This design was run with a modified .lib file in place of the original IHP SG13G2 PDK's. Gate delays, capacitances and power were changed (see the excerpt below), so these are not the results of the original IHP SG13G2. The PDK's .lef, .gds and wire RC files are unchanged.

`config.mk`:
```
export PLATFORM = ihp-sg13g2
export DESIGN_NAME = text_lcd_driver
export DESIGN_NICKNAME = d
export VERILOG_FILES = /design/src/rtl/text_lcd_driver.sv
export SDC_FILE = /design/constraint.sdc
export NUM_CORES = 1
export LEC_CHECK = 0
export BUFFER_PORTS_ARGS = -buffer_cell sg13g2_buf_2
export CORE_ASPECT_RATIO = 1.1
export CORE_MARGIN = 25
export CORE_UTILIZATION = 55
export DETAILED_ROUTE_END_ITERATION = 7
export LIB_FILES = /design/modified/sg13g2_stdcell_typ_1p20V_25C.lib
export PLACE_DENSITY_LB_ADDON = 0.25
export SLEW_MARGIN = 20
export SYNTH_ARGS = -nofsm -noshare
export SYNTH_HDL_FRONTEND = slang
export SYNTH_SLANG_ARGS = --single-unit
```
`constraint.sdc`:
```
create_clock -name clk -period 2.1 [get_ports clk]
set_input_delay 0.42 -clock clk [delete_from_list [all_inputs] [get_ports clk]]
set_output_delay 0.42 -clock clk [all_outputs]
set_load 0.01 [all_outputs]
```
`src/rtl/text_lcd_driver.sv`:
```
// Write-only HD44780 16x2 driver: power-up wait, init commands, then continuous two-line refresh.
// Optional LCD_SKIP_UNCHANGED_EN: sit idle instead of rewriting a snapshot identical to the last frame.
module text_lcd_driver #(
    parameter int unsigned POWERUP_CYC = 15000,
    parameter int unsigned E_PULSE_CYC = 2,
    parameter int unsigned CMD_CYC     = 50,
    parameter int unsigned CLEAR_CYC   = 2000
) (
    input  logic         clk,
    input  logic         rst,
    input  logic [127:0] line1_data,
    input  logic [127:0] line2_data,
    output logic         lcd_e,
    output logic         lcd_rs,
    output logic         lcd_rw,
    output logic [7:0]   lcd_data,
    output logic         init_done,
    output logic         frame_done
);
    localparam int unsigned MaxA   = (POWERUP_CYC > E_PULSE_CYC) ? POWERUP_CYC : E_PULSE_CYC;
    localparam int unsigned MaxB   = (CMD_CYC > CLEAR_CYC) ? CMD_CYC : CLEAR_CYC;
    localparam int unsigned MaxCyc = (MaxA > MaxB) ? MaxA : MaxB;
    localparam int unsigned CntW   = $clog2(MaxCyc + 1);

    localparam logic [CntW-1:0] PwrLast   = CntW'(POWERUP_CYC - 1);
    localparam logic [CntW-1:0] EhiLast   = CntW'(E_PULSE_CYC - 1);
    localparam logic [CntW-1:0] CmdLast   = CntW'(CMD_CYC - 1);
    localparam logic [CntW-1:0] ClearLast = CntW'(CLEAR_CYC - 1);

    typedef enum logic [2:0] {
        StPwrup, StInit, StAddr1, StChar1, StAddr2, StChar2, StIdle
    } state_e;
    typedef enum logic [1:0] {PhSetup, PhEHigh, PhWait} phase_e;

    state_e          st_q, nxt_st;
    phase_e          ph_q;
    logic [CntW-1:0] cnt_q, wait_last;
    logic [3:0]      idx_q, nxt_idx;
    logic [127:0]    shadow1_q, shadow2_q;
    logic [8:0]      nxt_word;

    assign lcd_rw = 1'b0;

    // Successor of the current write and the {rs, data} word it will present in SETUP.
    always_comb begin
        wait_last = (st_q == StInit && idx_q == 4'd3) ? ClearLast : CmdLast;
        nxt_st    = st_q;
        nxt_idx   = idx_q + 4'd1;
        case (st_q)
            StInit: if (idx_q == 4'd3) begin
                nxt_st  = StAddr1;
                nxt_idx = '0;
            end
            StAddr1: begin
                nxt_st  = StChar1;
                nxt_idx = '0;
            end
            StChar1: if (idx_q == 4'd15) begin
                nxt_st  = StAddr2;
                nxt_idx = '0;
            end
            StAddr2: begin
                nxt_st  = StChar2;
                nxt_idx = '0;
            end
            StChar2: if (idx_q == 4'd15) begin
                nxt_st  = StAddr1;
                nxt_idx = '0;
`ifdef LCD_SKIP_UNCHANGED_EN
                if ({line1_data, line2_data} == {shadow1_q, shadow2_q}) nxt_st = StIdle;
`endif
            end
            default: ;
        endcase

        nxt_word = {lcd_rs, lcd_data};
        case (nxt_st)
            StInit: begin
                case (nxt_idx[1:0])
                    2'd0:    nxt_word = 9'h038;
                    2'd1:    nxt_word = 9'h00C;
                    2'd2:    nxt_word = 9'h006;
                    default: nxt_word = 9'h001;
                endcase
            end
            StAddr1: nxt_word = 9'h080;
            StChar1: nxt_word = {1'b1, shadow1_q[{nxt_idx, 3'b000} +: 8]};
            StAddr2: nxt_word = 9'h0C0;
            StChar2: nxt_word = {1'b1, shadow2_q[{nxt_idx, 3'b000} +: 8]};
            default: ;
        endcase
    end

    always_ff @(posedge clk) begin
        if (rst) begin
            st_q       <= StPwrup;
            ph_q       <= PhSetup;
            cnt_q      <= '0;
            idx_q      <= '0;
            shadow1_q  <= '0;
            shadow2_q  <= '0;
            lcd_e      <= 1'b0;
            lcd_rs     <= 1'b0;
            lcd_data   <= 8'h00;
            init_done  <= 1'b0;
            frame_done <= 1'b0;
        end else begin
            frame_done <= 1'b0;
            case (st_q)
                StPwrup: begin
                    if (cnt_q == PwrLast) begin
                        st_q               <= StInit;
                        idx_q              <= '0;
                        ph_q               <= PhSetup;
                        cnt_q              <= '0;
                        {lcd_rs, lcd_data} <= 9'h038;
                    end else begin
                        cnt_q <= cnt_q + 1'b1;
                    end
                end
`ifdef LCD_SKIP_UNCHANGED_EN
                StIdle: begin
                    if ({line1_data, line2_data} != {shadow1_q, shadow2_q}) begin
                        st_q               <= StAddr1;
                        idx_q              <= '0;
                        ph_q               <= PhSetup;
                        cnt_q              <= '0;
                        shadow1_q          <= line1_data;
                        shadow2_q          <= line2_data;
                        {lcd_rs, lcd_data} <= 9'h080;
                    end
                end
`endif
                default: begin
                    case (ph_q)
                        PhSetup: begin
                            ph_q  <= PhEHigh;
                            cnt_q <= '0;
                            lcd_e <= 1'b1;
                        end
                        PhEHigh: begin
                            if (cnt_q == EhiLast) begin
                                ph_q  <= PhWait;
                                cnt_q <= '0;
                                lcd_e <= 1'b0;
                            end else begin
                                cnt_q <= cnt_q + 1'b1;
                            end
                        end
                        default: begin
                            if (cnt_q == wait_last) begin
                                ph_q               <= PhSetup;
                                cnt_q              <= '0;
                                st_q               <= nxt_st;
                                idx_q              <= nxt_idx;
                                {lcd_rs, lcd_data} <= nxt_word;
                                if (st_q == StInit && idx_q == 4'd3) init_done <= 1'b1;
                                if (st_q == StChar2 && idx_q == 4'd15) frame_done <= 1'b1;
                                // Snapshot is taken only on the edge that enters ADDR1.
                                if (nxt_st == StAddr1) begin
                                    shadow1_q <= line1_data;
                                    shadow2_q <= line2_data;
                                end
                            end else begin
                                cnt_q <= cnt_q + 1'b1;
                            end
                        end
                    endcase
                end
            endcase
        end
    end
endmodule

```
`ihp-sg13g2_excerpts/config.mk`:
```
# From ihp-sg13g2/config.mk (excerpt)
# The design's config.mk overrides what is set with ?=.
export DONT_USE_CELLS += \
sg13g2_lgcp_1 \
sg13g2_sighold \
sg13g2_slgcp_1 \
sg13g2_dfrbp_2
export IO_PLACER_V ?= Metal2
export IO_PLACER_H ?= Metal3
export MIN_ROUTING_LAYER    ?= Metal2
export MAX_ROUTING_LAYER    ?= Metal5
```
`ihp-sg13g2_excerpts/tech.lef`:
```
# From ihp-sg13g2/lef/sg13g2_tech.lef (excerpt)
LAYER Metal2
  TYPE ROUTING ;
  DIRECTION VERTICAL ;
  PITCH 0.48 ;
  WIDTH 0.20 ;
END Metal2
LAYER Metal3
  TYPE ROUTING ;
  DIRECTION HORIZONTAL ;
  PITCH 0.42 ;
  WIDTH 0.20 ;
END Metal3
LAYER Metal4
  TYPE ROUTING ;
  DIRECTION VERTICAL ;
  PITCH 0.48 ;
  WIDTH 0.20 ;
END Metal4
LAYER Metal5
  TYPE ROUTING ;
  DIRECTION HORIZONTAL ;
  PITCH 0.42 ;
  WIDTH 0.20 ;
END Metal5
# From ihp-sg13g2/lef/sg13g2_stdcell.lef (excerpt)
SITE CoreSite
  CLASS CORE ;
  SIZE 0.48 BY 3.78 ;
END CoreSite
```
`ihp-sg13g2_excerpts/setRC.tcl`:
```
# From ihp-sg13g2/setRC.tcl (excerpt)
# Resistance in kohm and capacitance in pF, per um of wire. Final timing uses extracted values instead.
set_layer_rc -layer Metal2 -resistance 2.53519E-03 -capacitance 1.69121E-04
set_layer_rc -layer Metal3 -resistance 1.54329E-03 -capacitance 1.82832E-04
set_layer_rc -layer Metal4 -resistance 6.31424E-04 -capacitance 1.66454E-04
set_layer_rc -layer Metal5 -resistance 6.84051E-04 -capacitance 8.57431E-05
set_wire_rc -signal -resistance 2.07259E-03 -capacitance 1.73072E-04
set_wire_rc -clock -resistance 2.48603E-03 -capacitance 1.44812E-04
```
`ihp-sg13g2_excerpts/modified/cells.lib`:
```
/* modified .lib: these are not the original PDK's values */
/* Excerpt of the modified library that the flow read. Cells: for some kinds of gate, the type with
   the most instances after synthesis (run 1). It also covers part of the worst setup path after
   layout (run 1). Some of that path's arcs have their delay table, with only the index points near
   the path's slews and loads. Where several tables fit an arc's edges, the slowest sets its delay;
   tables that set no delay on this path are left out. The other tables are samples, cut to their
   first index points. Everything else is left out. */
/* /design/modified/sg13g2_stdcell_typ_1p20V_25C.lib (modified) */
library (sg13g2_stdcell_typ_1p20V_25C) {
  delay_model : table_lookup;
  capacitive_load_unit (1,pf);
  leakage_power_unit : "1pW";
  time_unit : "1ns";
  voltage_unit : "1V";
  nom_voltage : 1.2;
  power_lut_template (POWER_7x7ds1) {
    variable_1 : input_transition_time;
    variable_2 : total_output_net_capacitance;
  }
  lu_table_template (TIMING_DELAY_7x7ds1) {
    variable_1 : input_net_transition;
    variable_2 : total_output_net_capacitance;
  }
  power_lut_template (passive_POWER_7x1ds1) {
    variable_1 : input_transition_time;
  }
  cell (sg13g2_a21oi_1) {
    area : 9.072;
    cell_leakage_power : 169.426;
    pin (Y) {
      direction : "output";
      function : "!((A1*A2)+B1)";
      internal_power () {
        related_pin : "B1";
        rise_power (POWER_7x7ds1) {
          index_1 ("0.0186, 0.0966, 0.174");
          index_2 ("0.001, 0.0234");
          values ( \
            "0.00213864, 0.00256534", \
            "0.00208195, 0.00232801", \
            "0.00222881, 0.00225501" \
          );
        }
      }
    }
    pin (A1) {
      direction : "input";
      capacitance : 0.00412907;
      rise_capacitance : 0.00409071;
      fall_capacitance : 0.00416743;
    }
    pin (A2) {
      direction : "input";
      capacitance : 0.0041778;
      rise_capacitance : 0.00424127;
      fall_capacitance : 0.00411433;
    }
    pin (B1) {
      direction : "input";
      capacitance : 0.00394326;
      rise_capacitance : 0.00403986;
      fall_capacitance : 0.00384667;
    }
  }
  cell (sg13g2_a22oi_1) {
    area : 10.8486;
    pin (Y) {
      direction : "output";
      function : "!((A1*A2)+(B1*B2))";
      timing () {
        related_pin : "B1";
        timing_sense : negative_unate;
        timing_type : combinational;
        when : "(A1 * !A2)";
        cell_rise (TIMING_DELAY_7x7ds1) {
          index_1 ("0.0186, 0.0966");
          index_2 ("0.001, 0.0234, 0.039");
          values ( \
            "0.0381982, 0.126821, 0.187256", \
            "0.0586877, 0.150902, 0.211524" \
          );
        }
      }
    }
    pin (A1) {
      direction : "input";
      capacitance : 0.00425195;
      rise_capacitance : 0.00422038;
      fall_capacitance : 0.00428351;
    }
    pin (A2) {
      direction : "input";
      capacitance : 0.0042411;
      rise_capacitance : 0.00431147;
      fall_capacitance : 0.00417073;
    }
    pin (B1) {
      direction : "input";
      capacitance : 0.00416188;
      rise_capacitance : 0.00434982;
      fall_capacitance : 0.00397396;
    }
    pin (B2) {
      direction : "input";
      capacitance : 0.00413108;
      rise_capacitance : 0.00421794;
      fall_capacitance : 0.00404424;
    }
  }
  cell (sg13g2_and2_1) {
    area : 9.072;
    cell_leakage_power : 132.106;
    pin (X) {
      direction : "output";
      function : "(A*B)";
      timing () {
        related_pin : "A";
        timing_sense : positive_unate;
        timing_type : combinational;
        cell_rise (TIMING_DELAY_7x7ds1) {
          index_1 ("0.0186, 0.0966");
          index_2 ("0.001, 0.0234");
          values ( \
            "0.0444193, 0.0905049", \
            "0.0659864, 0.112724" \
          );
        }
      }
    }
    pin (A) {
      direction : "input";
      capacitance : 0.0032799;
      rise_capacitance : 0.00328224;
      fall_capacitance : 0.00327755;
    }
    pin (B) {
      direction : "input";
      capacitance : 0.00327159;
      rise_capacitance : 0.00334045;
      fall_capacitance : 0.00320273;
    }
  }
  cell (sg13g2_buf_1) {
    area : 7.2576;
    cell_leakage_power : 107.007;
    pin (X) {
      direction : "output";
      function : "A";
      timing () {
        related_pin : "A";
        timing_sense : positive_unate;
        timing_type : combinational;
        cell_rise (TIMING_DELAY_7x7ds1) {
          index_1 ("0.174, 0.3294, 0.6408");
          index_2 ("0.0234, 0.039");
          values ( \
            "0.151993, 0.190765", \
            "0.180407, 0.219106", \
            "0.221617, 0.259984" \
          );
        }
      }
    }
    pin (A) {
      direction : "input";
      capacitance : 0.00305558;
      rise_capacitance : 0.00309519;
      fall_capacitance : 0.00301597;
    }
  }
  cell (sg13g2_dfrbpq_1) {
    area : 48.9888;
    cell_leakage_power : 403.308;
    pin (Q) {
      direction : "output";
      function : "IQ";
      timing () {
        related_pin : "CLK";
        timing_sense : non_unate;
        timing_type : rising_edge;
        cell_rise (TIMING_DELAY_7x7ds1) {
          index_1 ("0.0186, 0.0966, 0.174");
          index_2 ("0.039, 0.0648, 0.108");
          values ( \
            "0.325793, 0.414193, 0.561229", \
            "0.372855, 0.460815, 0.607948", \
            "0.404265, 0.492212, 0.6393" \
          );
        }
      }
    }
    pin (CLK) {
      direction : "input";
      capacitance : 0.00326822;
      rise_capacitance : 0.00350383;
      fall_capacitance : 0.00299334;
      internal_power () {
        rise_power (passive_POWER_7x1ds1) {
          index_1 ("0.0186, 0.0966");
          values ( \
            "0.0104945, 0.0101275" \
          );
        }
      }
    }
    pin (D) {
      direction : "input";
      capacitance : 0.00167515;
      rise_capacitance : 0.00166325;
      fall_capacitance : 0.00168707;
    }
    pin (RESET_B) {
      direction : "input";
      capacitance : 0.00600226;
      rise_capacitance : 0.00601398;
      fall_capacitance : 0.00599249;
    }
    ff (IQ,IQN) {
      clear : "RESET_B'";
      clocked_on : "CLK";
      next_state : "D";
    }
  }
  cell (sg13g2_inv_1) {
    area : 5.4432;
    cell_leakage_power : 64.8933;
    pin (Y) {
      direction : "output";
      function : "!(A)";
      timing () {
        related_pin : "A";
        timing_sense : negative_unate;
        timing_type : combinational;
        cell_rise (TIMING_DELAY_7x7ds1) {
          index_1 ("0.0186, 0.0966, 0.174");
          index_2 ("0.001, 0.0234");
          values ( \
            "0.0197421, 0.081501", \
            "0.0382401, 0.122284", \
            "0.0474809, 0.154589" \
          );
        }
      }
    }
    pin (A) {
      direction : "input";
      capacitance : 0.00338359;
      rise_capacitance : 0.00344466;
      fall_capacitance : 0.00332254;
    }
  }
  cell (sg13g2_mux2_1) {
    area : 18.144;
    cell_leakage_power : 238.949;
    pin (X) {
      direction : "output";
      function : "(!S*A0)+(S*A1)";
      timing () {
        related_pin : "S";
        timing_sense : negative_unate;
        timing_type : combinational;
        when : "(A0 * !A1)";
        cell_fall (TIMING_DELAY_7x7ds1) {
          index_1 ("0.0186, 0.0966, 0.174");
          index_2 ("0.001, 0.0234, 0.039");
          values ( \
            "0.163556, 0.241527, 0.284157", \
            "0.202951, 0.280836, 0.32361", \
            "0.228054, 0.305801, 0.34875" \
          );
        }
      }
    }
    pin (A0) {
      direction : "input";
      capacitance : 0.00397619;
      rise_capacitance : 0.0040369;
      fall_capacitance : 0.00391545;
    }
    pin (A1) {
      direction : "input";
      capacitance : 0.00412499;
      rise_capacitance : 0.00418547;
      fall_capacitance : 0.00406452;
    }
    pin (S) {
      direction : "input";
      capacitance : 0.00722194;
      rise_capacitance : 0.00728812;
      fall_capacitance : 0.00715576;
    }
  }
  cell (sg13g2_nand2_1) {
    area : 7.2576;
    cell_leakage_power : 61.7467;
    pin (Y) {
      direction : "output";
      function : "!(A*B)";
      timing () {
        related_pin : "A";
        timing_sense : negative_unate;
        timing_type : combinational;
        cell_fall (TIMING_DELAY_7x7ds1) {
          index_1 ("0.0186, 0.0966, 0.174, 0.3294");
          index_2 ("0.001, 0.0234, 0.039");
          values ( \
            "0.0325612, 0.134073, 0.202914", \
            "0.0571657, 0.178847, 0.248591", \
            "0.0710345, 0.217294, 0.291805", \
            "0.0900007, 0.277727, 0.365139" \
          );
        }
      }
      internal_power () {
        related_pin : "B";
        rise_power (POWER_7x7ds1) {
          index_1 ("0.0186, 0.0966, 0.174");
          index_2 ("0.001, 0.0234, 0.039");
          values ( \
            "0.0012468, 0.0013411, 0.00132532", \
            "0.00114929, 0.00125409, 0.00125741", \
            "0.00122365, 0.00121467, 0.00123839" \
          );
        }
      }
    }
    pin (A) {
      direction : "input";
      capacitance : 0.00323224;
      rise_capacitance : 0.00327896;
      fall_capacitance : 0.00318553;
    }
    pin (B) {
      direction : "input";
      capacitance : 0.00333549;
      rise_capacitance : 0.00346755;
      fall_capacitance : 0.00320342;
    }
  }
  cell (sg13g2_nor2_1) {
    area : 7.2576;
    cell_leakage_power : 97.8497;
    pin (Y) {
      direction : "output";
      function : "!(A+B)";
      timing () {
        related_pin : "A";
        timing_sense : negative_unate;
        timing_type : combinational;
        cell_rise (TIMING_DELAY_7x7ds1) {
          index_1 ("0.0186, 0.0966, 0.174");
          index_2 ("0.001, 0.0234");
          values ( \
            "0.0314609, 0.129688", \
            "0.049208, 0.15303", \
            "0.058851, 0.173397" \
          );
        }
      }
    }
    pin (A) {
      direction : "input";
      capacitance : 0.00325353;
      rise_capacitance : 0.00322303;
      fall_capacitance : 0.00328402;
    }
    pin (B) {
      direction : "input";
      capacitance : 0.00312339;
      rise_capacitance : 0.00320226;
      fall_capacitance : 0.00304451;
    }
  }
  cell (sg13g2_o21ai_1) {
    area : 9.072;
    cell_leakage_power : 106.378;
    pin (Y) {
      direction : "output";
      function : "!((A1+A2)*B1)";
      timing () {
        related_pin : "A1";
        timing_sense : negative_unate;
        timing_type : combinational;
        cell_rise (TIMING_DELAY_7x7ds1) {
          index_1 ("0.0186, 0.0966");
          index_2 ("0.001, 0.0234");
          values ( \
            "0.0648363, 0.216918", \
            "0.0924879, 0.248351" \
          );
        }
      }
    }
    pin (A1) {
      direction : "input";
      capacitance : 0.00357384;
      rise_capacitance : 0.00367203;
      fall_capacitance : 0.00347566;
    }
    pin (A2) {
      direction : "input";
      capacitance : 0.00354104;
      rise_capacitance : 0.00373919;
      fall_capacitance : 0.00334288;
    }
    pin (B1) {
      direction : "input";
      capacitance : 0.00340221;
      rise_capacitance : 0.0034976;
      fall_capacitance : 0.00330682;
    }
  }
  cell (sg13g2_or2_1) {
    area : 9.072;
    cell_leakage_power : 105.703;
    pin (X) {
      direction : "output";
      function : "(A+B)";
      timing () {
        related_pin : "A";
        timing_sense : positive_unate;
        timing_type : combinational;
        cell_rise (TIMING_DELAY_7x7ds1) {
          index_1 ("0.174, 0.3294");
          index_2 ("0.001, 0.0234");
          values ( \
            "0.129247, 0.20335", \
            "0.167407, 0.243596" \
          );
        }
      }
    }
    pin (A) {
      direction : "input";
      capacitance : 0.00311063;
      rise_capacitance : 0.00309872;
      fall_capacitance : 0.00312252;
    }
    pin (B) {
      direction : "input";
      capacitance : 0.00289437;
      rise_capacitance : 0.00295969;
      fall_capacitance : 0.00282904;
    }
  }
  cell (sg13g2_tiehi) {
    area : 7.2576;
    cell_leakage_power : 54.5821;
    pin (L_HI) {
      direction : "output";
      function : "1";
    }
  }
  cell (sg13g2_xor2_1) {
    area : 14.5152;
    cell_leakage_power : 210.691;
    pin (X) {
      direction : "output";
      function : "(A^B)";
      timing () {
        related_pin : "A";
        timing_sense : non_unate;
        timing_type : combinational;
        cell_rise (TIMING_DELAY_7x7ds1) {
          index_1 ("0.0186, 0.0966, 0.174");
          index_2 ("0.001, 0.0234");
          values ( \
            "0.0422829, 0.13728", \
            "0.0628845, 0.161112", \
            "0.075492, 0.181174" \
          );
        }
      }
    }
    pin (A) {
      direction : "input";
      capacitance : 0.00861791;
      rise_capacitance : 0.00872048;
      fall_capacitance : 0.00851532;
    }
    pin (B) {
      direction : "input";
      capacitance : 0.00770341;
      rise_capacitance : 0.00782516;
      fall_capacitance : 0.00758168;
    }
  }
}
```
# results with the modified .lib
## Word level (Yosys, flattened, before mapping)

Index checks and enable logic that the tools add are counted.

| storage, ports and cells | value |
|---|---|
| input bits | 258 |
| flip-flop bits (word level) | 291 |
| output and inout bits | 13 |
| logic and storage cells | 98 |

| operators by class | value |
|---|---|
| bitwise operators | 3 |
| equal/unequal tests | 22 |
| reductions and logical operators | 19 |
| $add $sub $neg | 2 |
| multiplexer cells | 39 |
| shift-type cells | 2 |

Operator list:

| kind | number |
|---|---|
| $shiftx A128 B8 Y8 | 2 |
| $mux W14 | 4 |
| $pmux W9 S5 | 1 |
| $mux W8 | 4 |
| $pmux W14 S2 | 1 |
| $mux W4 | 6 |
| $mux W3 | 7 |
| $pmux W6 S3 | 1 |
| $pmux W3 S5 | 1 |
| $add A14 B1 Y14 const B | 1 |
| $eq A14 B1 Y1 const B | 1 |
| $eq A14 B11 Y1 | 1 |
| $eq A14 B14 Y1 const B | 1 |
| $eq A3 B2 Y1 const B | 4 |
| $eq A3 B3 Y1 const B | 4 |
| $pmux W4 S3 | 1 |
| $reduce_and A4 Y1 | 3 |
| $mux W11 | 1 |
| $reduce_and A3 Y1 | 3 |
| $mux W2 | 4 |
| $eq A3 B1 Y1 const B | 2 |
| $mux W1 | 6 |
| $reduce_bool A6 Y1 | 1 |
| $reduce_or A2 Y1 | 3 |
| 17 further kinds | 24 |

## Depth between registers and ports, before layout

Gate-level depths: netlist (run 1).

| logic depth | value |
|---|---|
| depth in word-level cells | 9 |
| mapped depth | 14 |
| mapped depth without buffers | 8 |

## Worst setup path after synthesis (run 1)

No wires, ideal clock.

| timing | value |
|---|---|
| path type | reg2reg |
| start | register idx_q[0] |
| end | register shadow1_q[51] |
| clock period less this slack | 1.494 ns |
| stages on the path, launching flop included | 15 |
| path slack | 0.606 ns |
| library setup time | 0.150 ns |
| path buffers | 6 |
| arrival | 1.345 ns |
| required time | 1.950 ns |
| cell sequence | dfrbpq_1 > buf_8 > and2_2 > buf_8 > nand4_1 > buf_4 > nand2b_1 > o21ai_1 > and2_2 > and2_2 > buf_8 > buf_16 > buf_16 > nand2_2 > a21oi_1 |

| between the ends | value |
|---|---|
| longest elaborated chain between the ends | 5 |
| elaborated cells on any way between the ends | 11 |
| classes of those cells | eq/ne (4); mux (5); reduce/logical (2) |

RTL lines:

| what | line | source |
|---|---|---|
| start: declaration | 38 | `logic [3:0] idx_q, nxt_idx;` |
| start signal: assignment | 155 | `idx_q <= nxt_idx;` |
| $eq A4 B4 Y1 / $eq A4 B2 Y1 (equally long branches) | -- |  |
| $mux W3 (tied with other cells) | 66 | `StChar2: if (idx_q == 4'd15) begin` |
| $pmux W3 S5 / $mux W11 (equally long branches) | 49, 46 |  |
| $eq A3 B2 Y1 / $eq A14 B11 Y1 (equally long branches) | 160, 151 |  |
| $reduce_and A4 Y1 (no line) * | -- |  |
| end signal: assignment | 161 | `shadow1_q <= line1_data;` |
| end: declaration | 39 | `logic [127:0] shadow1_q, shadow2_q;` |

Mark *: on every way between the ends. The rest lies on a longest branch, timed or not.
A chain may end at the register's enable or synchronous reset.

## Final worst setup path (run 1)

| timing | value |
|---|---|
| start | register idx_q[2] |
| end | register lcd_data[1] |

| between the ends | value |
|---|---|
| longest elaborated chain between the ends | 9 |
| elaborated cells on any way between the ends | 31 |
| classes of those cells | add/sub (1); eq/ne (10); shift (2); mux (13); reduce/logical (5) |

RTL lines:

| what | line | source |
|---|---|---|
| parallel branches: the longest is 9 deep, another holds $add A4 B1 Y4 | -- |  |
| end signal: assignment | 156 | `{lcd_rs, lcd_data} <= nxt_word;` |
| end: declaration | 16 | `output logic [7:0] lcd_data,` |

Several ways; the timed one is not identified. The select of a mux whose other input is x is not followed.

## The excerpt's cells in the synthesized netlist (run 1)

Instances and area:

| cell type | number | area of all instances (um^2) |
|---|---|---|
| nand2_1 | 342 | 2482.1 |
| a21oi_1 | 321 | 2912.1 |
| dfrbpq_1 | 291 | 14255.7 |
| o21ai_1 | 73 | 662.3 |
| a22oi_1 | 52 | 564.1 |
| nor2_1 | 50 | 362.9 |
| buf_1 | 48 | 348.4 |
| mux2_1 | 28 | 508.0 |
| inv_1 | 22 | 119.8 |
| and2_1 | 20 | 181.4 |
| xor2_1 | 10 | 145.2 |
| or2_1 | 6 | 54.4 |
| tiehi | 1 | 7.3 |
| types not in the excerpt (27) | 558 | 7587.8 |
| all cells | 1822 | 30191.5 |

## Cell delays on the worst setup path of the routed design (run 1)

Extracted parasitics: loads include the wires, and delays are computed at the effective capacitance, not at the whole load.

| launch | value |
|---|---|
| path type | reg2reg |
| clock arrival at the launching flip-flop | 0.2954 ns |

Arcs:

| cell type | timing arc | transitions | wire delay to the input (ns) | slew at the input (ns) | load capacitance (pF) | cell delay (ns) |
|---|---|---|---|---|---|---|
| dfrbpq_1 | CLK->Q | rise->rise | 0.0000 | 0.0243 | 0.0429 | 0.3423 |
| or2_1 | A->X | rise->rise | 0.0005 | 0.2199 | 0.0192 | 0.2010 |
| o21ai_1 | A1->Y | rise->fall | 0.0003 | 0.0966 | 0.0065 | 0.0956 |
| a221oi_1 | B1->Y | fall->rise | 0.0001 | 0.0604 | 0.0169 | 0.1699 |
| buf_1 | A->X | rise->rise | 0.0001 | 0.1817 | 0.0237 | 0.1540 |
| buf_2 | A->X | rise->rise | 0.0002 | 0.0922 | 0.0490 | 0.1467 |
| mux2_1 | S->X | rise->fall | 0.0015 | 0.0950 | 0.0088 | 0.2292 |
| a22oi_1 | B1->Y | fall->rise | 0.0001 | 0.0597 | 0.0106 | 0.0878 |
| o21ai_1 | A2->Y | rise->fall | 0.0002 | 0.0940 | 0.0125 | 0.1126 |
| o21ai_1 | A1->Y | fall->rise | 0.0002 | 0.0941 | 0.0144 | 0.1848 |
| nand2_1 | A->Y | rise->fall | 0.0004 | 0.1692 | 0.0040 | 0.0894 |

| at the end point | value |
|---|---|
| arrival | 2.1124 ns |
| required time | 2.2387 ns |
| path slack | 0.1263 ns |

# results with the modified .lib
==> out/metrics.csv, run 1 <==
metric,value,unit
status,"finished, final reports clean",
clk_pin_slew,20,ps
worstReg2RegStart,idx_q[2],
min-delay-start,line1_data[74],
fin_crit_sh,94.0,%
clk_latency,300,ps
cts_hold_buf,0,
grt_start_max_net_pins,9,
tap_cells,0,
antenna_found_initial,0,
power.density,349,nW/um^2
cp_max_fo,8,
ys_warn_count,1,
cap_violations,0,
vdd_drop_max,9.06,mV
end_kind,register,
clock_sinks,291,
drv_fanout,0,
rows,64,
crit_top_cell,o21ai_1,
start_util,56.0,%
vias_per_cell,5.94,
power_frac_seq,56.9,%
finalClockSkew,6.56,ps
holdPathEnd,shadow1_q[74],
cp.arrival,2110,ps
syn_inst,1822,
p_sw_share,17.5,%
path_buf_inv,2,
slew_violations,0,
ff_latch_area,14300,um^2
antenna_cells,0,
hold_viol,0,
gr-usage-metal2,28.7,%
power_leakage,1230,nW
multiInputGateArea,12900,um^2
drt_pass1_iterations,5,
rrSetupSlack,130,ps
ioPinCount,271,
fp.dieW,273,um
critPathKind,reg2reg,
routed_wl,75300,um
synth_area,30200,um^2
power_frac_clock,40.2,%
fin_cells,2528,
critical_path.cell_chain,or2_1 > o21ai_1 > a221oi_1 > buf_1 > buf_2 > mux2_1 > a22oi_1 > o21ai_1 > o21ai_1 > nand2_1,
path_delay_family,compound AO/OA/AOI/OAI gates,
setup_tns,0,ps
ys_types,40,
r2r_cells,10,
clockBufferDepth,3,
globalRoutemetal3Util,19.3,%
num_vias,15000,
grt_first_pass_wirelength,112000,um
post-place-ws,50.7,ps
core,53900,um^2
layout.nets,2784,
worstPathRequired,2240,ps
rsz0062_at_grt,false,
cts_buffers,46,
cts_tree,done,
cp_slowest_cell,dfrbpq_1,
metal4_usage,0.663,%
syn_to_final_growth,19.0,%
p_int,10.4,mW
max_slew.worst_pin.slew,333,ps
ys_seq_area_share,47.2,%
cts_max_level,3,
place.gp.congestion,0.549,
antenna_left,0,
drc,0,
ctsRootBufferMaster,buf_8,
switchingPower,2.19,mW
slew_headroom,86.7,%
setup_violations,0,
drive_gt1_share,23.9,%
max_freq,507,MHz
grt_pass1_vias,15300,
max_stage_delay,340,ps
period_minus_slack,1970,ps
busiest_layer,Metal2,
ys_ff_latch,291,
worst_hold_path.num_cells,3,
die_area,80900,um^2
power,12.6,mW
placedCellCount,2475,
worst_slack,126,ps
grt_use_total,11.9,%
drt_iter0_drc,981,
die_h,296,um
min_path_type,in2reg,
grt-ovfl-total,0,
p_comb_share,2.9,%
cp-start-kind,register,
r2r_end,lcd_data[1],
routedWlPerCell,29.8,um
avgSynthCellArea,16.6,um^2
port_buffers,269,
nFillCells,2716,
dpl.hpwl,61900,um
-- cell families after synthesis --
| logic type | synth area share, % |
|---|---|
| muxes | 2.06 |
| DFF | 47.2 |
| buffers and inverters | 9.99 |
| other | 0.0481 |
| xor gates and xnor gates | 0.817 |
| and+or+nand+nor | 23.9 |
| AOI/OAI and AO/OA | 16.0 |
-- per-layer routing --
metal | wire, um | vias up
Metal1 | - | 7546
Metal2 | 37000 | 6912
Metal3 | 33700 | 551
Metal4 | 4540 | 8
Metal5 | 20 | -
-- layout by cell type, fill, tap and decap left out, types with 5 or more instances in the layout --
cell and count:
tiehi 291, nand2_2 225, a22oi_1 52, nor2b_1 23, buf_4 5, a21oi_1 321
buf_1 211, nor2_1 50, and3_1 7, and4_1 5, buf_2 299, nor4_1 8
nand3_1 25, and2_1 20, xor2_1 10, dfrbpq_1 291, nand2b_1 35, or2_1 6
buf_16 40, nor2_2 5, nand4_1 12, mux2_1 28, a21o_1 8, buf_8 16
inv_1 22, xnor2_1 7, nand2_1 342, nor3_1 27, a221oi_1 40, o21ai_1 73
-- synth_stat cells --
cell type | count | area (um^2)
inv_2 | 2 | 14.5
buf_1 | 48 | 348
mux4_1 | 3 | 114
tielo | 1 | 7.26
or2_1 | 6 | 54.4
mux2_1 | 28 | 508
nand4_1 | 12 | 131
and3_1 | 7 | 88.9
a221oi_1 | 40 | 581
nand2_1 | 342 | 2480
xor2_1 | 10 | 145
nor2_1 | 50 | 363
xnor2_1 | 7 | 102
nor3_1 | 27 | 245
buf_2 | 26 | 236
or3_1 | 2 | 25.4
dfrbpq_1 | 291 | 14300
nand3_1 | 25 | 227
buf_16 | 25 | 1130
and2_2 | 3 | 32.7
o21ai_1 | 73 | 662
or4_1 | 2 | 29.0
buf_4 | 20 | 290
nand3b_1 | 3 | 38.1
nor3_2 | 3 | 49.0
and2_1 | 20 | 181
a22oi_1 | 52 | 564
inv_1 | 22 | 120
nor2b_1 | 23 | 209
nor4_2 | 3 | 65.3
nor4_1 | 8 | 87.1
and4_1 | 5 | 72.6
nand2b_1 | 35 | 318
a21oi_1 | 321 | 2910
tiehi | 1 | 7.26
a21o_1 | 8 | 102
a21oi_2 | 1 | 14.5
nor2_2 | 5 | 54.4
buf_8 | 37 | 873
nand2_2 | 225 | 2450
-- how the worst max path moves through the flow --
| stage | startpoint | to | slack, ps | depth (start not counted) |
|---|---|---|---|---|
| 4_1_cts | st_q[2] | lcd_data[1] | 20 | 11 |
| 3_5_place_dp | st_q[2] | lcd_data[1] | 50 | 11 |
| 5_1_grt | st_q[0] | lcd_data[1] | 20 | 11 |
| 3_3_place_gp | st_q[2] | lcd_data[1] | 110 | 11 |
| 6_report | idx_q[2] | lcd_data[1] | 130 | 10 |
| 2_1_floorplan | idx_q[0] | shadow1_q[51] | 610 | 14 |
-- worst min-delay path, stage by stage --
cell and delay, ps:
buf_2 50, nand2_2 30, a21oi_1 30
-- registers in the layout, summed over array words and instances, names as in the netlist --
register    flops
shadow1_q     128
shadow2_q     128
cnt_q          14
lcd_data        8
idx_q           4
st_q            3
ph_q            2
frame_done      1
init_done       1
lcd_e           1
lcd_rs          1
-- power by group through the flow --
stage	registers, mW	clock network (mW)	logic [mW]
floorplan	7.20	0	0.123
CTS	7.15	5.04	0.353
global placement	7.20	0	0.348
global route	7.14	5.25	0.397
detailed placement	7.20	0	0.352
finish	7.15	5.04	0.365
-- timing repair --
action | in CTS | in global routing
endpoints found under the setup margin | 0 | 5
resized for setup | 0 | 3
setup buffers | 0 | 3
-- stage by stage --
step	util [%]	hold slack, ps	cell area, um^2
floorplan	-	311	32300
global placement	62.9	322	33900
detailed placement	62.9	326	33900
CTS	66.6	246	35900
global route	66.7	236	35900
finish	66.7	277	35900
-- area by class of cell --
type	count	share of cell area [%]
clock buffers	49	5.64
clock inverters	1	0.0303
inverters	24	0.374
multi-input cells	1349	35.9
flip-flops and latches	291	39.7
tie cells	292	5.90
repair buffers	522	12.5
Note: power is estimated with default switching activity, not from simulation.
==> run 2, diff against run 1 <==
CELL_PAD_IN_SITES_DETAIL_PLACEMENT = 2   (was default)
CELL_PAD_IN_SITES_GLOBAL_PLACEMENT = 2   (was default)
CORE_UTILIZATION = 39   (was 55)
# results with the modified .lib
==> run 2 against run 1 <==
Against the previous run: clock-buffer cell count stayed put; utilization is 19 points lower; worst setup slack worse by 39 ps; die area is 33% higher; largest cell class unchanged; fmax is 1.9% lower; highest routed layer unchanged.
==> out/metrics.csv, run 2 (synthesis results as in run 1) <==
metric,value,unit
nFillCells,5019,
globalRoutemetal3Util,16.9,%
drv_fanout,0,
tap_cells,0,
max_slew.worst_pin.slew,428,ps
end_kind,register,
finalClockSkew,7.80,ps
drt-metal2-wl,48300,um
grt_use_total,10.7,%
power.density,359,nW/um^2
worst_hold_path.num_cells,3,
routedWlPerCell,35.5,um
vdd_drop_max,9.90,mV
port_buffers,269,
fp.dieW,315,um
clk_latency,260,ps
cts_tree,done,
cts_max_level,3,
drt_iter0_drc,800,
drive_gt1_share,24.7,%
antenna_cells,0,
status,"finished, final reports clean",
largestRegisters,"shadow1_q: 128 flops, shadow2_q: 128 flops, cnt_q: 14 flops",
clk_pin_slew,20,ps
antenna_left,0,
core,76000,um^2
slew_violations,0,
syn_to_final_growth,20.3,%
ioPinCount,271,
cp.arrival,2120,ps
grt-ovfl-total,0,
critical_path.cell_chain,buf_1 > xor2_1 > buf_1 > a21oi_1 > buf_4 > a22oi_1 > and2_1 > a221oi_1 > nor4_1 > nand2b_1 > nand3_1,
final_cell_mix,"342 x nand2_1, 321 x a21oi_1, 311 x buf_2",
rows,76,
cp_max_fo,8,
die_h,342,um
num_vias,14900,
cts_hold_buf,0,
start_util,39.7,%
r2r_cells,11,
placedCellCount,2484,
clockBufferDepth,3,
final_common_cell,nand2_1,
setup_violations,0,
gr-usage-metal2,26.7,%
vias_per_cell,5.88,
clock_sinks,291,
hold_viol,0,
place.gp.congestion,0.525,
worstReg2RegStart,st_q[1],
rsz0062_at_grt,false,
min-delay-start,line2_data[107],
min_path_type,in2reg,
routed_wl,89900,um
ctsRootBufferMaster,buf_16,
max_freq,497,MHz
drt_pass1_iterations,5,
dr_wl_metal4,2280,um
layout.nets,2791,
critPathKind,reg2reg,
path_buf_inv,3,
grt_start_max_net_pins,9,
path_delay_family,buffers and inverters,
grt_pass1_vias,16500,
post-place-ws,145,ps
fin_cells,2535,
cp_slowest_cell,a21oi_1,
cts_buffers,46,
busiest_layer,Metal2,
antenna_found_initial,0,
setup_tns,0,ps
worstPathRequired,2200,ps
crit_top_cell,buf_1,
max_stage_delay,360,ps
fin_crit_sh,95.8,%
cp-start-kind,register,
rrSetupSlack,90,ps
dpl.hpwl,74000,um
wl_metal3,39300,um
holdPathEnd,shadow2_q[107],
r2r_end,lcd_data[0],
period_minus_slack,2010,ps
drc,0,
worst_slack,87.7,ps
cap_violations,0,
power_leakage,2430,nW
die_area,108000,um^2
slew_headroom,82.9,%
metal4_usage,0.315,%
grt_first_pass_wirelength,131000,um
## run 2: cell count changes in the layout (fill, tap and decap cells not counted), moves of 4 or more
cell	delta
buf_1	-15
buf_16	+9
buf_2	+12
buf_4	+5
buf_8	-4
## run 2: area by class of cell
| class | instances | area [um^2] | share of cell area, % |
|---|---|---|---|
| clock inverters | 1 | 10.9 | 0.0300 |
| multi-input cells | 1349 | 12900 | 35.5 |
| inverters | 24 | 138 | 0.380 |
| flip-flops and latches | 291 | 14300 | 39.2 |
| repair buffers | 529 | 4670 | 12.9 |
| tie cells | 292 | 2120 | 5.83 |
| clock buffers | 49 | 2220 | 6.12 |
## run 2: worst max path at each step
stage                         from             end  slack, ps  cells past startpoint
final                      st_q[1]     lcd_data[0]         90                     11
after floorplan           idx_q[0]   shadow1_q[51]        610                     14
after detailed placement  cnt_q[9]  shadow1_q[106]        140                     11
after global routing       st_q[2]     lcd_data[3]         10                     11
after CTS                 cnt_q[9]   shadow2_q[11]        130                     11
after global placement     st_q[0]     lcd_data[1]        190                     10
## run 2: report_power, final
part,switching (mW),internal (mW)
Sequential,0.00514,7.14
Combinational,0.244,0.142
Clock,2.09,3.41
## run 2: repair_timing
action	in CTS	in global routing
setup buffers	0	1
endpoints found under the hold margin	0	0
resized for setup	0	2
endpoints found under the setup margin	0	9
## run 2: worst min-delay path, delay by kind of cell
| family | cells | cell delay (ps) |
|---|---|---|
| compound gates | 1 | 30 |
| buf+inv | 1 | 50 |
| simple gates | 1 | 30 |
## run 2: metrics by stage
step | util (%) | area [um^2] | total power [mW] | hold slack, ps
after global routing | 47.8 | 36300 | 13.3 | 265
after CTS | 47.8 | 36300 | 13.0 | 263
after global placement | 44.9 | 34100 | 7.57 | 322
after floorplan | - | 32300 | 7.32 | 311
after detailed placement | 44.9 | 34100 | 7.57 | 326
final | 47.8 | 36300 | 13.0 | 318
## run 2: layer usage
| metal | part of all wire (%) | vias up |
|---|---|---|
| Metal5 | 0.010 | - |
| Metal4 | 2.5 | 2 |
| Metal3 | 44 | 254 |
| Metal2 | 54 | 7078 |
| Metal1 | - | 7580 |
==> run 3, diff against run 2 <==
CAP_MARGIN = 5   (was default)
REMOVE_ABC_BUFFERS = 1   (was default)
# results with the modified .lib
==> run 3 against run 2 <==
Against the previous run: non-clock buffer count shrank 2; highest routed layer unchanged; largest cell class unchanged; clock-buffer cell count is the same; sequential share of layout area is essentially flat; largest power group unchanged.
==> out/metrics.csv, run 3 (synthesis results as in run 1) <==
metric,value,unit
min_path_type,in2reg,
critPathKind,reg2reg,
worstReg2RegStart,idx_q[1],
setup_tns,0,ps
path_delay_family,buffers and inverters,
max_slew.worst_pin.slew,452,ps
period_minus_slack,1940,ps
ioPinCount,271,
layout.nets,2789,
placed_cell_area,34100,um^2
ctsRootBufferMaster,buf_16,
num_vias,14800,
r2r_cells,11,
critical_path.cell_chain,buf_1 > buf_1 > buf_1 > mux2_1 > a22oi_1 > or2_1 > a21o_1 > a21oi_1 > nor4_1 > nand2b_1 > nand3_1,
critPathCapture,lcd_data[0],
cp_max_fo,7,
cap_violations,0,
finalClockSkew,9.41,ps
max_freq,515,MHz
rsz0062_at_grt,false,
wl_metal3,37000,um
clock_sinks,291,
core,76000,um^2
slew_violations,0,
drt-metal2-wl,48200,um
power.density,358,nW/um^2
grt_use_total,10.4,%
status,"finished, final reports clean",
rrSetupSlack,160,ps
max_stage_delay,260,ps
drt_pass1_iterations,5,
vias_per_cell,5.85,
final_util,47.9,%
drive_gt1_share,24.6,%
crit_top_cell,buf_1,
drt_iter0_drc,795,
drc,0,
antenna_found_initial,0,
cts_max_level,3,
fin_area,36400,um^2
port_buffers,269,
cp_slowest_cell,dfrbpq_1,
drv_fanout,0,
cts_tree,done,
cp-start-kind,register,
slew_headroom,82.0,%
end_kind,register,
fp.dieW,315,um
ff_latch_area,14300,um^2
clk_latency,270,ps
grt_first_pass_wirelength,128000,um
routed_wl,86700,um
die_area,108000,um^2
power,13.0,mW
power_leakage,2440,nW
antenna_cells,0,
post-place-ws,139,ps
r2r_end,lcd_data[0],
clockBufferDepth,3,
dr_wl_metal4,1460,um
path_buf_inv,3,
cp.arrival,2050,ps
worstPathRequired,2210,ps
cp.depth,11,
nFillCells,4991,
multiInputGateArea,12900,um^2
worst_slack,158,ps
vdd_drop_max,25.9,mV
dpl.hpwl,71000,um
routedWlPerCell,34.2,um
place.gp.congestion,0.538,
rows,76,
final_cell_mix,"342 x nand2_1, 321 x a21oi_1, 298 x buf_2",
cts_buffers,46,
die_h,342,um
tap_cells,0,
min-delay-start,line2_data[35],
antenna_left,0,
start_util,39.7,%
hold_viol,0,
grt_start_max_net_pins,9,
startpoint,idx_q[1],
largestRegisters,"shadow1_q: 128 flops, shadow2_q: 128 flops, cnt_q: 14 flops",
syn_to_final_growth,20.5,%
clk_pin_slew,30,ps
fin_crit_sh,92.5,%
grt_pass1_vias,16300,
setup_violations,0,
final_common_cell,nand2_1,
grt-ovfl-total,0,
-- run 3: changes by cell type in the layout (fill, tap and decap cells not counted), sizes merged --
cell  change
buf       -2
-- run 3: repair_timing --
action,CTS,global route
hold endpoints to repair,0,0
hold buffers,0,0
endpoints found under the setup margin,0,11
setup buffers,0,1
resized for setup,0,3
-- run 3: stage by stage --
| step | cells | hold slack, ps |
|---|---|---|
| 2_1_floorplan | 1956 | 306 |
| 3_3_place_gp | 2480 | 322 |
| 3_5_place_dp | 2482 | 330 |
| 4_1_cts | 2532 | 241 |
| 5_1_grt | 2533 | 241 |
| 6_report | 2533 | 317 |
-- run 3: power breakdown --
part	total, mW	switching (mW)	internal (mW)
registers	7.15	0.00511	7.14
clock network	5.51	2.10	3.41
logic	0.374	0.232	0.142
total	13.0	2.34	10.7
-- run 3: worst reg2reg max path: stages, from the launching register on --
cell and delay, ps:
dfrbpq_1 260, buf_1 200, buf_1 220, buf_1 230, mux2_1 250, a22oi_1 80
or2_1 100, a21o_1 70, a21oi_1 60, nor4_1 130, nand2b_1 110, nand3_1 70
-- run 3: how the worst min path moves through the flow --
stage,end,slack (ps),depth (start not counted)
floorplan,shadow1_q[18],310,2
global placement,shadow1_q[119],320,2
detailed placement,shadow1_q[107],330,2
CTS,shadow2_q[109],240,3
global route,shadow2_q[109],240,3
finish,shadow2_q[35],320,3
-- run 3: per-layer routing --
layer,global-route usage (%),share of wire [%],up-vias
Metal4,0.118,1.7,2
Metal1,-,-,7584
Metal5,0,0.044,-
Metal3,15.9,43,203
Metal2,26.4,56,7019
-- run 3: area by class of cell --
type	instances	area share [%]
Multi-Input combinational cell	1349	35.5
Clock inverter	1	0.0299
Clock buffer	49	6.11
Timing Repair Buffer	527	13.0
Inverter	24	0.369
Tie cell	292	5.83
Sequential cell	291	39.2
